==> src/rtl/debug_unit_ctrl.sv <==
// Debug controller for the pipelined MIPS DataPath.
// Decodes UART command bytes, gates the CPU clock enable (run / step / reset)
// and streams a state dump (DUMP_WORDS dump-bus words, then the cycle count)
// back through the UART transmitter, MSB first.
module debug_unit_ctrl #(
  parameter int unsigned DUMP_WORDS = 33,
  parameter logic [7:0]  CMD_RUN    = 8'h63,
  parameter logic [7:0]  CMD_STEP   = 8'h73,
  parameter logic [7:0]  CMD_RESET  = 8'h72,
  parameter logic [7:0]  CMD_DUMP   = 8'h64
) (
  input  logic        clk,
  input  logic        reset,
  input  logic [7:0]  rx_data,
  input  logic        rx_done,
  input  logic        tx_done,
  output logic        tx_start,
  output logic [7:0]  tx_data,
  input  logic        cpu_halt,
  output logic        cpu_enable,
  output logic        cpu_reset,
  output logic [5:0]  dump_addr,
  input  logic [31:0] dump_data,
  output logic        busy
);

  localparam int unsigned WORD_W = 32;
  localparam int unsigned BYTE_W = 8;
  localparam int unsigned IDX_W  = 6;
  localparam int unsigned BIDX_W = 2;

  // Index of the pseudo-word that carries the cycle counter.
  localparam logic [IDX_W-1:0] LAST_WORD = IDX_W'(DUMP_WORDS);

  typedef enum logic [2:0] {
    IDLE   = 3'd0,
    RUN    = 3'd1,
    STEP   = 3'd2,
    CPURST = 3'd3,
    DLOAD  = 3'd4,
    DSEND  = 3'd5,
    DWAIT  = 3'd6
  } state_e;

  state_e              state_q,      state_d;
  logic [IDX_W-1:0]    word_idx_q,   word_idx_d;
  logic [BIDX_W-1:0]   byte_idx_q,   byte_idx_d;
  logic [WORD_W-1:0]   shift_q,      shift_d;
  logic [WORD_W-1:0]   cycle_cnt_q,  cycle_cnt_d;
  logic                load_wait_q,  load_wait_d;
  logic                rst_cnt_q,    rst_cnt_d;
  logic                tx_start_q,   tx_start_d;
  logic [BYTE_W-1:0]   tx_data_q,    tx_data_d;
  logic                cpu_enable_q, cpu_enable_d;
  logic                cpu_reset_q,  cpu_reset_d;
  logic [IDX_W-1:0]    dump_addr_q,  dump_addr_d;
  logic                busy_q,       busy_d;

  // State and output registers; synchronous reset aborts any activity.
  always_ff @(posedge clk) begin
    if (reset) begin
      state_q      <= IDLE;
      word_idx_q   <= '0;
      byte_idx_q   <= '0;
      shift_q      <= '0;
      cycle_cnt_q  <= '0;
      load_wait_q  <= 1'b0;
      rst_cnt_q    <= 1'b0;
      tx_start_q   <= 1'b0;
      tx_data_q    <= '0;
      cpu_enable_q <= 1'b0;
      cpu_reset_q  <= 1'b0;
      dump_addr_q  <= '0;
      busy_q       <= 1'b0;
    end else begin
      state_q      <= state_d;
      word_idx_q   <= word_idx_d;
      byte_idx_q   <= byte_idx_d;
      shift_q      <= shift_d;
      cycle_cnt_q  <= cycle_cnt_d;
      load_wait_q  <= load_wait_d;
      rst_cnt_q    <= rst_cnt_d;
      tx_start_q   <= tx_start_d;
      tx_data_q    <= tx_data_d;
      cpu_enable_q <= cpu_enable_d;
      cpu_reset_q  <= cpu_reset_d;
      dump_addr_q  <= dump_addr_d;
      busy_q       <= busy_d;
    end
  end

  // Next-state and next-output logic. cpu_enable/cpu_reset are computed one
  // cycle ahead so the registered versions line up with RUN/STEP/CPURST.
  always_comb begin
    state_d      = state_q;
    word_idx_d   = word_idx_q;
    byte_idx_d   = byte_idx_q;
    shift_d      = shift_q;
    load_wait_d  = load_wait_q;
    rst_cnt_d    = rst_cnt_q;
    tx_start_d   = 1'b0;
    tx_data_d    = tx_data_q;
    cpu_enable_d = 1'b0;
    cpu_reset_d  = 1'b0;
    dump_addr_d  = dump_addr_q;

    // Every cycle the pipeline was enabled counts; wraps silently.
    cycle_cnt_d  = cpu_enable_q ? cycle_cnt_q + WORD_W'(1) : cycle_cnt_q;

    case (state_q)
      IDLE: begin
        load_wait_d = 1'b0;
        if (rx_done) begin
          case (rx_data)
            CMD_RUN: begin
              state_d      = RUN;
              // Already halted: enter RUN without a single enabled cycle.
              cpu_enable_d = ~cpu_halt;
            end
            CMD_STEP: begin
              state_d      = STEP;
              cpu_enable_d = 1'b1;
            end
            CMD_RESET: begin
              state_d     = CPURST;
              cpu_reset_d = 1'b1;
              rst_cnt_d   = 1'b0;
            end
            CMD_DUMP: begin
              state_d    = DLOAD;
              word_idx_d = '0;
            end
            default: ;
          endcase
        end
      end

      RUN: begin
        if (cpu_halt) begin
          state_d    = DLOAD;
          word_idx_d = '0;
        end else begin
          cpu_enable_d = 1'b1;
        end
      end

      STEP: begin
        state_d    = DLOAD;
        word_idx_d = '0;
      end

      CPURST: begin
        cycle_cnt_d = '0;
        if (!rst_cnt_q) begin
          cpu_reset_d = 1'b1;
          rst_cnt_d   = 1'b1;
        end else begin
          state_d = IDLE;
        end
      end

      DLOAD: begin
        // First cycle lets the dump bus settle; second cycle captures.
        if (!load_wait_q) begin
          load_wait_d = 1'b1;
        end else begin
          load_wait_d = 1'b0;
          shift_d     = (word_idx_q == LAST_WORD) ? cycle_cnt_q : dump_data;
          byte_idx_d  = '0;
          state_d     = DSEND;
        end
      end

      DSEND: begin
        tx_start_d = 1'b1;
        tx_data_d  = shift_q[WORD_W-1 -: BYTE_W];
        state_d    = DWAIT;
      end

      DWAIT: begin
        if (tx_done) begin
          shift_d = {shift_q[WORD_W-BYTE_W-1:0], BYTE_W'(0)};
          if (byte_idx_q != BIDX_W'(3)) begin
            byte_idx_d = byte_idx_q + BIDX_W'(1);
            state_d    = DSEND;
          end else if (word_idx_q < LAST_WORD) begin
            word_idx_d = word_idx_q + IDX_W'(1);
            state_d    = DLOAD;
          end else begin
            state_d = IDLE;
          end
        end
      end

      default: state_d = IDLE;
    endcase

    // Present the word select as DLOAD is entered so data is ready a cycle later.
    if (state_d == DLOAD && state_q != DLOAD) begin
      dump_addr_d = word_idx_d;
    end

    busy_d = (state_d != IDLE);
  end

  assign tx_start   = tx_start_q;
  assign tx_data    = tx_data_q;
  assign cpu_enable = cpu_enable_q;
  assign cpu_reset  = cpu_reset_q;
  assign dump_addr  = dump_addr_q;
  assign busy       = busy_q;

endmodule

==> config.mk <==
export PLATFORM = asap7
export DESIGN_NAME = debug_unit_ctrl
export DESIGN_NICKNAME = d
export VERILOG_FILES = /design/src/rtl/debug_unit_ctrl.sv
export SDC_FILE = /design/constraint.sdc
export NUM_CORES = 1
export LEC_CHECK = 0
export BUFFER_PORTS_ARGS = -buffer_cell BUFx2_ASAP7_75t_R
export CAP_MARGIN = 10
export CORE_MARGIN = 1
export CORE_UTILIZATION = 55
export CORNER = TC
export DETAILED_ROUTE_END_ITERATION = 8
export GPL_ROUTABILITY_DRIVEN = 0
export PLACE_DENSITY = 0.74
export SYNTH_ARGS = -nofsm -noshare
export SYNTH_HDL_FRONTEND = slang
export SYNTH_SLANG_ARGS = --single-unit
export TNS_END_PERCENT = 50
==> constraint.sdc <==
# times in ps, capacitances in fF
create_clock -name clk -period 334 [get_ports clk]
set_input_delay 66.8 -clock clk [delete_from_list [all_inputs] [get_ports clk]]
set_output_delay 66.8 -clock clk [all_outputs]
set_load 5 [all_outputs]
### Word level (Yosys, flattened, before mapping)

Index checks and enable logic that the tools add are counted.

* register bits: 95
* input port bits: 45
* output and inout bits: 18
* logic and storage cells: 85

* add/sub/neg operators: 3
* order comparisons: 1
* equal/unequal tests: 19
* mux-type cells: 38
* bitwise logic cells: 1
* reduce and logical (&&, ||, !) cells: 10

Operators with widths (number)
* two-way mux 32 bit: 3
* one-hot mux 32 bit (2 select lines): 1
* two-way mux 6 bit: 6
* adder 32 x 1 -> 32 bit (second input constant): 1
* equality test 8 x 7 -> 1 bit (second input constant): 4
* one-hot mux 6 bit (4 select lines): 1
* two-way mux 3 bit: 7
* one-hot mux 3 bit (7 select lines): 1
* equality test 3 bit (second input constant): 4
* one-hot mux 3 bit (4 select lines): 1
* inequality test 2 bit (second input constant): 5
* one-hot mux 1 bit (2 select lines): 5
* two-way mux 1 bit: 9
* adder 6 x 1 -> 6 bit (second input constant): 1
* equality test 3 x 2 -> 1 bit (second input constant): 2
* equality test 6 bit (second input constant): 1
* less-than comparator 6 bit (second input constant): 1
* two-way mux 2 bit: 3
* AND reduction 3 bit: 2
* nonzero test 2 bit: 3
* one-hot mux 2 bit (2 select lines): 1
* AND reduction 4 bit: 1
* equality test 3 x 1 -> 1 bit (second input constant): 1
* zero test 3 bit: 1
* 7 further kinds: 7

### Depth between registers and ports, before layout

Gate-level depths: netlist (run 1).

* depth after elaboration: 7
* mapped depth: 9
* mapped depth without buffers: 6

### Least setup slack after synthesis (run 1)

Ideal clock, no wire load.

* path kind: register to register
* start point: register cycle_cnt_q[18]
* end point: register cycle_cnt_q[31]
* arrival time: 294.0 ps
* setup slack: 22.7 ps
* cell stages (with the launch flop): 8
* path buffers: 1
* clock period less this slack: 311.3 ps
* cell sequence: DFFHQNx1 > OR2x2 > OR5x1 > OR3x1 > BUFx3 > OR4x1 > XOR2x2 > AND2x2

* longest elaborated chain between the ends: 1

Ends and longest elaborated chain
* from (decl): line 49 `logic [WORD_W-1:0] cycle_cnt_q, cycle_cnt_d;`
* from (signal assigned): line 80 `cycle_cnt_q <= cycle_cnt_d;`
* adder 32 x 1 -> 32 bit: line 108 `cycle_cnt_d = cpu_enable_q ? cycle_cnt_q + WORD_W'(1) : cycle_cnt_q;`

No other way between the ends.
A chain may end at the register's enable or synchronous reset.

### Worst setup path after layout (run 1)

* start point: register cycle_cnt_q[2]
* end point: register cycle_cnt_q[31]

Same word-level chain as after synthesis.

==> impl_results.md, run 1 <==
* Async set-reset flop share out of synthesis at 0
* Vias in the first global route at 4811
* First-pass GRT wire length at 2220 um
* XOR/XNOR Fraction of Synth Area at 0.0134
* Final Hold Viols at 0
* Hold crit path type: input pin to register
* Most used DFF post-synth: DFFHQNx1
* Worst path slowest cell: DFFHQNx1
* Ports at 63
* Arrival time of the worst setup path at 375 ps
* Fill count at 683
* CTS resizes at 0
* YS warnings at 1
* Fmax at 3.11 GHz
* Hold WS at 30.8 ps
* Num rows at 42
* GRT Util Overall at 0.0958
* Hold wc startpoint: reset
* Sequential area share after synthesis at 0.385
* Leading cell type in the layout, fill and taps excluded: DFFHQNx1
* Post-CTS setup buffers at 0
* Max Transition Viols Final at 0
* Period utilisation layout at 0.961
* Area leader, netlist: DFFHQNx1
* Worst EP required at 388 ps
* Total negative slack at 0 ps
* Clk root buf: BUFx4
* First-pass DRT Iterations at 4
* Area contributors post-synth: DFFHQNx1 39%, AND3x1 6.1%, NAND2x1 5.1%
* Worst path max stage delay at 72 ps
* Synth Cell Area at 71.9 um^2
* Global route total overflow at 0
* Delay-heaviest family, CP: simple AND/OR/NAND/NOR gates
* WL M4 at 103 um
* Crit-path cells: OR5x1 > OR3x1 > OR3x1 > OR4x1 > XOR2x2 > AND2x2
* Simple-gate share of the synthesized area at 0.307
* Post-DR wirelength/cell at 1.88 um
* Worst-skew pair later-pin latency at 66 ps
* Worst reg2reg path depth at 6
* Finish-stage setup viols at 0
* CTS tree: built
* Seq cells post-synth at 95
* Die ar. at 180 um^2
* H-Tree Depth at 3
* Critical Path Source Type: register
* Crit path top cell by count: OR3x1
* CTS Sinks at 95
* Vias per cell at 7.28
* Final design utilization at 0.632
* Commonest non-fill, non-tap cells in the layout: 95 x DFFHQNx1, 66 x INVx1, 63 x BUFx2
* Nets at 691
* Adder-cell share of the synthesized area at 0
* Initial Utilization at 0.556
* Status: completed
* Top-area cell type share of the netlist area at 0.385
* Clock Skew at 4.60 ps
* R2R Path Start: cycle_cnt_q[2]
* Starting DRC count in detailed routing at 225
* Largest net degree at the start of global routing at 48
* Crit end category: register
* RSZ-0062 raised after global routing: false
* Lkg Pwr at 79.4 nW
* VDD IR max at 2.83 mV
* Die W at 13.4 um
* Crit-path max FO at 8
* Critical path depth at 6
* Setup slack, reg-to-reg at 13 ps
* Fin crit period at 321 ps
* Max_cap viols at 0
* M3 wire len at 641 um
* Reg2reg end: cycle_cnt_q[31]
* Dpl hpwl at 1060 um
* Worst-Margin Slew at 99.8 ps
* Main combinational cell family by area after synthesis: simple AND/OR/NAND/NOR gates
* Final ANT Viol Nets at 0
* Rel. slew slack at 0.688
* Clock transition at the registers of the reported paths at 29 ps
* Die height at 13.4 um
* # port buffers at 62
* Synth unique cells at 36
* Worst Hold End: shift_q[31]
* Avg Inst Size Synth at 0.126 um^2
* Pwr/cell area at 7440 nW/um^2
* Ant. Diodes at 0
* Total core area at 129 um^2
* Via Count at 5354
* Post-synthesis compound-gate area fraction at 0.211
* Post-Route WL at 1380 um
* Max Buffers Root-to-Sink at 2
* Post-Synthesis Cells at 572
* Routed M2 length at 575 um
* Post-route DRC violation count at 0
* Post-Synthesis Net Count at 617
* Critical path buffers and inverters at 0
* Worst Hold Depth at 2
* Hold buffers post-CTS at 0
* Total CTS buffers at 9
* Critical path class: register to register
* Layout area overhead at 13.7%
* Fraction of layout cells with a size suffix above 1 at 0.343
registers in the layout (all words and copies together) (netlist names):
register	count
shift_q	32
dump_addr	6
byte_idx_q	2
busy	1
cpu_enable	1
tx_start	1
load_wait_q	1
tx_data	8
cycle_cnt_q	32
state_q	3
rst_cnt_q	1
cpu_reset	1
word_idx_q	6
where the power goes:
group	total, W	switching (W)	internal (W)
Sequential	0.000335	0.000000323	0.000335
Clock	0.000240	0.000115	0.000125
Combinational	0.0000331	0.0000168	0.0000163
layer usage:
layer | track usage | up-vias | share of wire
M3 | 0.176 | 306 | 0.46
M6 | 0 | 3 | 0
M4 | 0.0211 | 66 | 0.074
M7 | 0 | - | 0
M5 | 0.0397 | 3 | 0.045
M1 | - | 2132 | -
M2 | 0.234 | 2844 | 0.42
kinds of logic (layout without fill, tap and decap cells):
| logic type | after synthesis | in the layout |
|---|---|---|
| AND/OR/NAND/NOR | 240 | 240 |
| buffers and inverters | 104 | 183 |
| AO/OA/AOI/OAI | 127 | 127 |
| XOR/XNOR | 6 | 6 |
| flip-flops | 95 | 95 |
area by class of cell:
type	count	area, um^2	share of cell area
Clock inverter	2	0.175	0.00214
Timing Repair Buffer	98	8.02	0.0981
Multi-Input combinational cell	373	38.2	0.467
Clock buffer	14	2.10	0.0257
Tap cell	84	2.45	0.0300
Inverter	69	3.08	0.0376
Sequential cell	95	27.7	0.339
worst max path at each step:
stage / from / end / slack [ps]
after floorplan: cycle_cnt_q[18] / cycle_cnt_q[31] / 23
after global placement: cycle_cnt_q[1] / cycle_cnt_q[31] / 19
after detailed placement: cycle_cnt_q[2] / cycle_cnt_q[31] / 17
after CTS: cycle_cnt_q[2] / cycle_cnt_q[31] / 14
after global routing: state_q[1] / dump_addr[4] / 6
final: cycle_cnt_q[2] / cycle_cnt_q[31] / 13
stage by stage:
| stage | setup slack (ps) | cell area (um^2) | power [W] | cells |
|---|---|---|---|---|
| final | 12.9 | 81.7 | 0.000608 | 735 |
| after global routing | 6.28 | 81.7 | 0.000620 | 735 |
| after CTS | 14.4 | 81.7 | 0.000610 | 735 |
| after detailed placement | 17.1 | 79.4 | 0.000383 | 719 |
| after global placement | 19.3 | 79.4 | 0.000383 | 719 |
| after floorplan | 22.7 | 71.9 | 0.000369 | 572 |
cell usage after synthesis, types with 2 or more instances:
cell type	number
AOI211x1	3
OR4x1	12
BUFx6f	4
INVx1	66
AOI21x1	12
NAND2x1	42
AO21x1	35
AOI221x1	3
OR5x1	7
AND3x1	50
OAI21x1	5
BUFx3	5
AND4x2	3
NAND3x2	2
INVx2	2
AND4x1	8
OR3x1	20
OA211x2	19
OR2x2	19
AND2x2	38
AO32x1	5
XOR2x2	5
OA21x2	10
NOR2x1	36
DFFHQNx1	95
AO221x2	5
AO22x1	8
AO221x1	20
BUFx2	26
No activity file was read; power rests on OpenSTA's default activity.
==> inputs of run 2 (changes only) <==
Settings changed: CORE_ASPECT_RATIO set to 1.25.
==> impl_results.md, run 2 (synthesis results as in run 1) <==
* Status: completed
* Ant. Diodes at 0
* First-pass DRT Iterations at 4
* Crit-path max FO at 9
* M3 wire len at 768 um
* Routed M2 length at 498 um
* Final Hold Viols at 0
* Vias per cell at 7.11
* Setup slack, reg-to-reg at 10 ps
* CTS Sinks at 95
* Dpl hpwl at 1060 um
* P_int at 0.000450 W
* Setup crit end: dump_addr[4]
* Max layer used: M5
* Rel. slew slack at 0.691
* First-pass GRT wire length at 2240 um
* Clk root buf: BUFx4
* Fmax at 3.09 GHz
* Fraction of layout cells with a size suffix above 1 at 0.337
* # port buffers at 62
* Nets at 687
* Commonest non-fill, non-tap cells in the layout: 95 x DFFHQNx1, 66 x INVx1, 62 x BUFx2
* Max Buffers Root-to-Sink at 2
* Clock Power Share at 0.373
* Finish-stage setup viols at 0
* Largest net degree at the start of global routing at 41
* Final design utilization at 0.633
* CP startpoint: state_q[1]
* Pwr/cell area at 7200 nW/um^2
* Lkg Pwr at 78.0 nW
* Ports at 63
* Crit end category: register
* Die W at 12.2 um
* Placed inst area at 79.1 um^2
* Final Power at 0.000586 W
* VDD IR max at 3.57 mV
* Fin area at 81.5 um^2
* Worst-Margin Slew at 98.9 ps
* RSZ-0062 raised after global routing: false
* Hold WS at 36.8 ps
* Post-route DRC violation count at 0
* Worst-skew pair later-pin latency at 66 ps
* Post-Route WL at 1420 um
* GRT Util Overall at 0.0956
* Global route total overflow at 0
* Total negative slack at 0 ps
* Worst EP required at 389 ps
* Fill count at 700
* Max Transition Viols Final at 0
* Switching power at 0.000137 W
* Combinational power share at 0.055
* Reg area at 27.7 um^2
* Starting DRC count in detailed routing at 197
* CTS tree: built
* Vias in the first global route at 4953
* Post-DR wirelength/cell at 1.91 um
* Period utilisation layout at 0.970
* R2R Path Start: state_q[1]
* Multi-input logic area at 38.2 um^2
* Via Count at 5263
* Fin crit period at 324 ps
* Die height at 14.8 um
* Num rows at 47
* Final ANT Viol Nets at 0
* H-Tree Depth at 3
* Clock Skew at 4.83 ps
* Total CTS buffers at 9
* WL M4 at 103 um
* Die ar. at 181 um^2
* Total core area at 129 um^2
* Reg2reg end: dump_addr[4]
* Switching share of power at 0.233
* Hold crit path type: input pin to register
* Worst reg2reg path depth at 6
* Layout area overhead at 13.4%
* Arrival time of the worst setup path at 379 ps
* Critical Path Source Type: register
* Leading cell type in the layout, fill and taps excluded: DFFHQNx1
* Reg power frac at 0.572
* Clock transition at the registers of the reported paths at 29 ps
* Max_cap viols at 0
* Critical path class: register to register
* Hold wc startpoint: cpu_halt
* Initial Utilization at 0.558
[run 2: cell types whose count changed in the layout (fill, tap and decap cells not counted)]
cell          previous run  this run
BUFx3                   31        27
BUFx24                   2         1
BUFx6f                   4         5
BUFx2                   63        62
BUFx4f                   2         0
INVx6                    0         1
CKINVDCx5p33             0         1
[run 2: final cells by class]
type,count,area share
Inverter,69,0.0377
Clock buffer,11,0.0191
Tap cell,94,0.0336
Clock inverter,4,0.00751
Timing Repair Buffer,94,0.0934
Sequential cell,95,0.340
Multi-Input combinational cell,373,0.469
[run 2: stage by stage]
stage	worst slack (ps)	instances
after floorplan	22.7	572
after global placement	8.30	723
after detailed placement	-1.17	723
after CTS	1.27	738
after global routing	2.69	740
final	10.1	740
[run 2: layer usage]
layer,vias to the layer above,global-route usage
M7,-,0
M6,0,0
M5,0,0.0254
M4,52,0.0252
M3,259,0.214
M2,2830,0.196
M1,2122,-
[run 2: worst min-delay path by stage]
stage | end | depth (start not counted) | slack (ps)
2_1_floorplan | cycle_cnt_q[28] | 1 | 54
3_3_place_gp | cycle_cnt_q[28] | 1 | 57
3_5_place_dp | cycle_cnt_q[28] | 1 | 59
4_1_cts | cpu_enable | 3 | 35
5_1_grt | cpu_enable | 3 | 34
6_report | cpu_enable | 3 | 37
[run 2: power groups by stage]
| stage | combinational, W | sequential, W | clock [W] |
|---|---|---|---|
| 2_1_floorplan | 0.0000191 | 0.000350 | 0 |
| 3_3_place_gp | 0.0000322 | 0.000350 | 0 |
| 3_5_place_dp | 0.0000323 | 0.000350 | 0 |
| 4_1_cts | 0.0000324 | 0.000335 | 0.000222 |
| 5_1_grt | 0.0000340 | 0.000335 | 0.000231 |
| 6_report | 0.0000325 | 0.000335 | 0.000219 |
[run 2: worst max-delay path, cell delays in order, from the launching register on]
cell and delay [ps]:
DFFHQNx1 92, AND4x2 53, INVx1 10, OR5x1 45
OA211x2 53, NAND3x2 31, OA21x2 28
[run 2: repair_timing]
action	CTS	global route
resized for setup	0	0
setup endpoints to repair	4	6
pin swaps	1	1
hold buffers	0	0
setup buffers	0	2
==> inputs of run 3 (changes only) <==
Settings changed: BUFFER_PORTS_ARGS -buffer_cell BUFx2_ASAP7_75t_R to -buffer_cell BUFx3_ASAP7_75t_R, CORE_UTILIZATION 55 to 59, PLACE_DENSITY 0.74 to 0.79.
==> impl_results.md, run 3 (synthesis results as in run 1) <==
* Status: completed
* # port buffers at 62
* First-pass DRT Iterations at 4
* Final Hold Viols at 0
* First-pass GRT wire length at 2250 um
* Multi-input logic area at 38.2 um^2
* Max Transition Viols Final at 0
* Lkg Pwr at 82.6 nW
* CTS resizes at 0
* Worst Hold Depth at 3
* Arrival time of the worst setup path at 375 ps
* Critical path buffers and inverters at 0
* Worst-skew pair later-pin latency at 66 ps
* Layout area overhead at 15.6%
* Worst Hold End: cpu_enable
* Largest net degree at the start of global routing at 41
* Fin crit period at 321 ps
* Total CTS buffers at 9
* Die ar. at 170 um^2
* Pwr/cell area at 7420 nW/um^2
* Fill count at 665
* Worst path slowest cell: DFFHQNx1
* Starting DRC count in detailed routing at 130
* R2R Path Start: cycle_cnt_q[0]
* M3 wire len at 711 um
* Post-Route WL at 1360 um
* Hold WS at 35.4 ps
* Vias in the first global route at 5095
* Delay-heaviest family, CP: simple AND/OR/NAND/NOR gates
* Total negative slack at 0 ps
* Max Buffers Root-to-Sink at 2
* Hold wc startpoint: cpu_halt
* Worst-Margin Slew at 98.8 ps
* Worst reg2reg path depth at 6
* Crit end category: register
* Critical path class: register to register
* Die W at 11.9 um
* Worst path max stage delay at 78 ps
* Total core area at 119 um^2
* Rel. slew slack at 0.691
* Via Count at 5238
* Crit-path max FO at 8
* Leading cell type in the layout, fill and taps excluded: DFFHQNx1
* RSZ-0062 raised after global routing: false
* Crit-path cells: OR4x1 > OR3x1 > OR3x1 > OR4x1 > XOR2x2 > AND2x2
* Global route total overflow at 0
* CTS tree: built
* CP startpoint: cycle_cnt_q[0]
* Final ANT Viol Nets at 0
* Setup slack, reg-to-reg at 13 ps
* Finish-stage setup viols at 0
* Nets at 692
* Clock transition at the registers of the reported paths at 30 ps
* Critical Path Source Type: register
* Max_cap viols at 0
* Hold crit path type: input pin to register
* Fraction of layout cells with a size suffix above 1 at 0.344
* Num rows at 45
* Ant. Diodes at 0
* Period utilisation layout at 0.961
* Die height at 14.3 um
* Initial Utilization at 0.602
* Dpl hpwl at 1050 um
* Clock Skew at 4.55 ps
* Commonest non-fill, non-tap cells in the layout: 95 x DFFHQNx1, 94 x BUFx3, 66 x INVx1
* WL M4 at 113 um
* Ports at 63
* GRT Util Overall at 0.100
* Clk root buf: BUFx4
* Fmax at 3.11 GHz
* H-Tree Depth at 3
* VDD IR max at 3.31 mV
* Post-DR wirelength/cell at 1.84 um
* Vias per cell at 7.06
* Worst EP required at 388 ps
* Reg2reg end: cycle_cnt_q[31]
* Routed M2 length at 493 um
* Post-route DRC violation count at 0
* CTS Sinks at 95
* Reg area at 27.7 um^2
run 3: cell types whose count changed in the layout (fill, tap and decap cells not counted), sizes merged:
cell | previous run | this run
BUF | 105 | 111
run 3: tightest hold or removal path, stage by stage:
cell and delay [ps]:
BUFx3 15, OR3x1 20, AOI21x1 13
run 3: worst max-delay path by stage:
stage,to,slack [ps],depth (start not counted)
floorplan,cycle_cnt_q[31],23,7
global placement,dump_addr[1],14,5
detailed placement,dump_addr[4],6,5
CTS,dump_addr[4],6,5
global route,cycle_cnt_q[31],4,6
finish,cycle_cnt_q[31],13,6
run 3: report_power, final:
group | switching [W] | total [W] | internal [W]
combinational | 0.0000164 | 0.0000354 | 0.0000189
sequential | 0.000000269 | 0.000335 | 0.000335
clock | 0.000119 | 0.000246 | 0.000127
total | 0.000136 | 0.000617 | 0.000480
run 3: final cells by class:
class,instances,share of cell area
clock buffers,12,0.0240
clock inverters,4,0.00649
inverters,69,0.0370
multi-input cells,373,0.460
flip-flops and latches,95,0.333
well taps,90,0.0316
repair buffers,99,0.108
run 3: per-layer routing:
layer  track usage  part of all wire  vias to the layer above
M7               0                 0                        -
M6               0                 0                        0
M5          0.0327             0.032                        0
M4          0.0230             0.083                       46
M3           0.211              0.52                      281
M2           0.220              0.36                     2778
M1               -                 -                     2133
run 3: metrics by stage:
stage	instance area, um^2	utilization	total power, W	instances	setup WS (ps)
floorplan	71.9	-	0.000369	572	22.7
global placement	80.4	0.673	0.000385	725	13.8
detailed placement	80.4	0.673	0.000386	725	5.86
CTS	82.9	0.695	0.000618	741	5.91
global route	83.1	0.696	0.000629	742	4.01
finish	83.1	0.696	0.000617	742	12.9
run 3: repair_timing:
action | in CTS | in global routing
setup endpoints to repair | 0 | 5
hold buffers | 0 | 0
setup buffers | 0 | 1
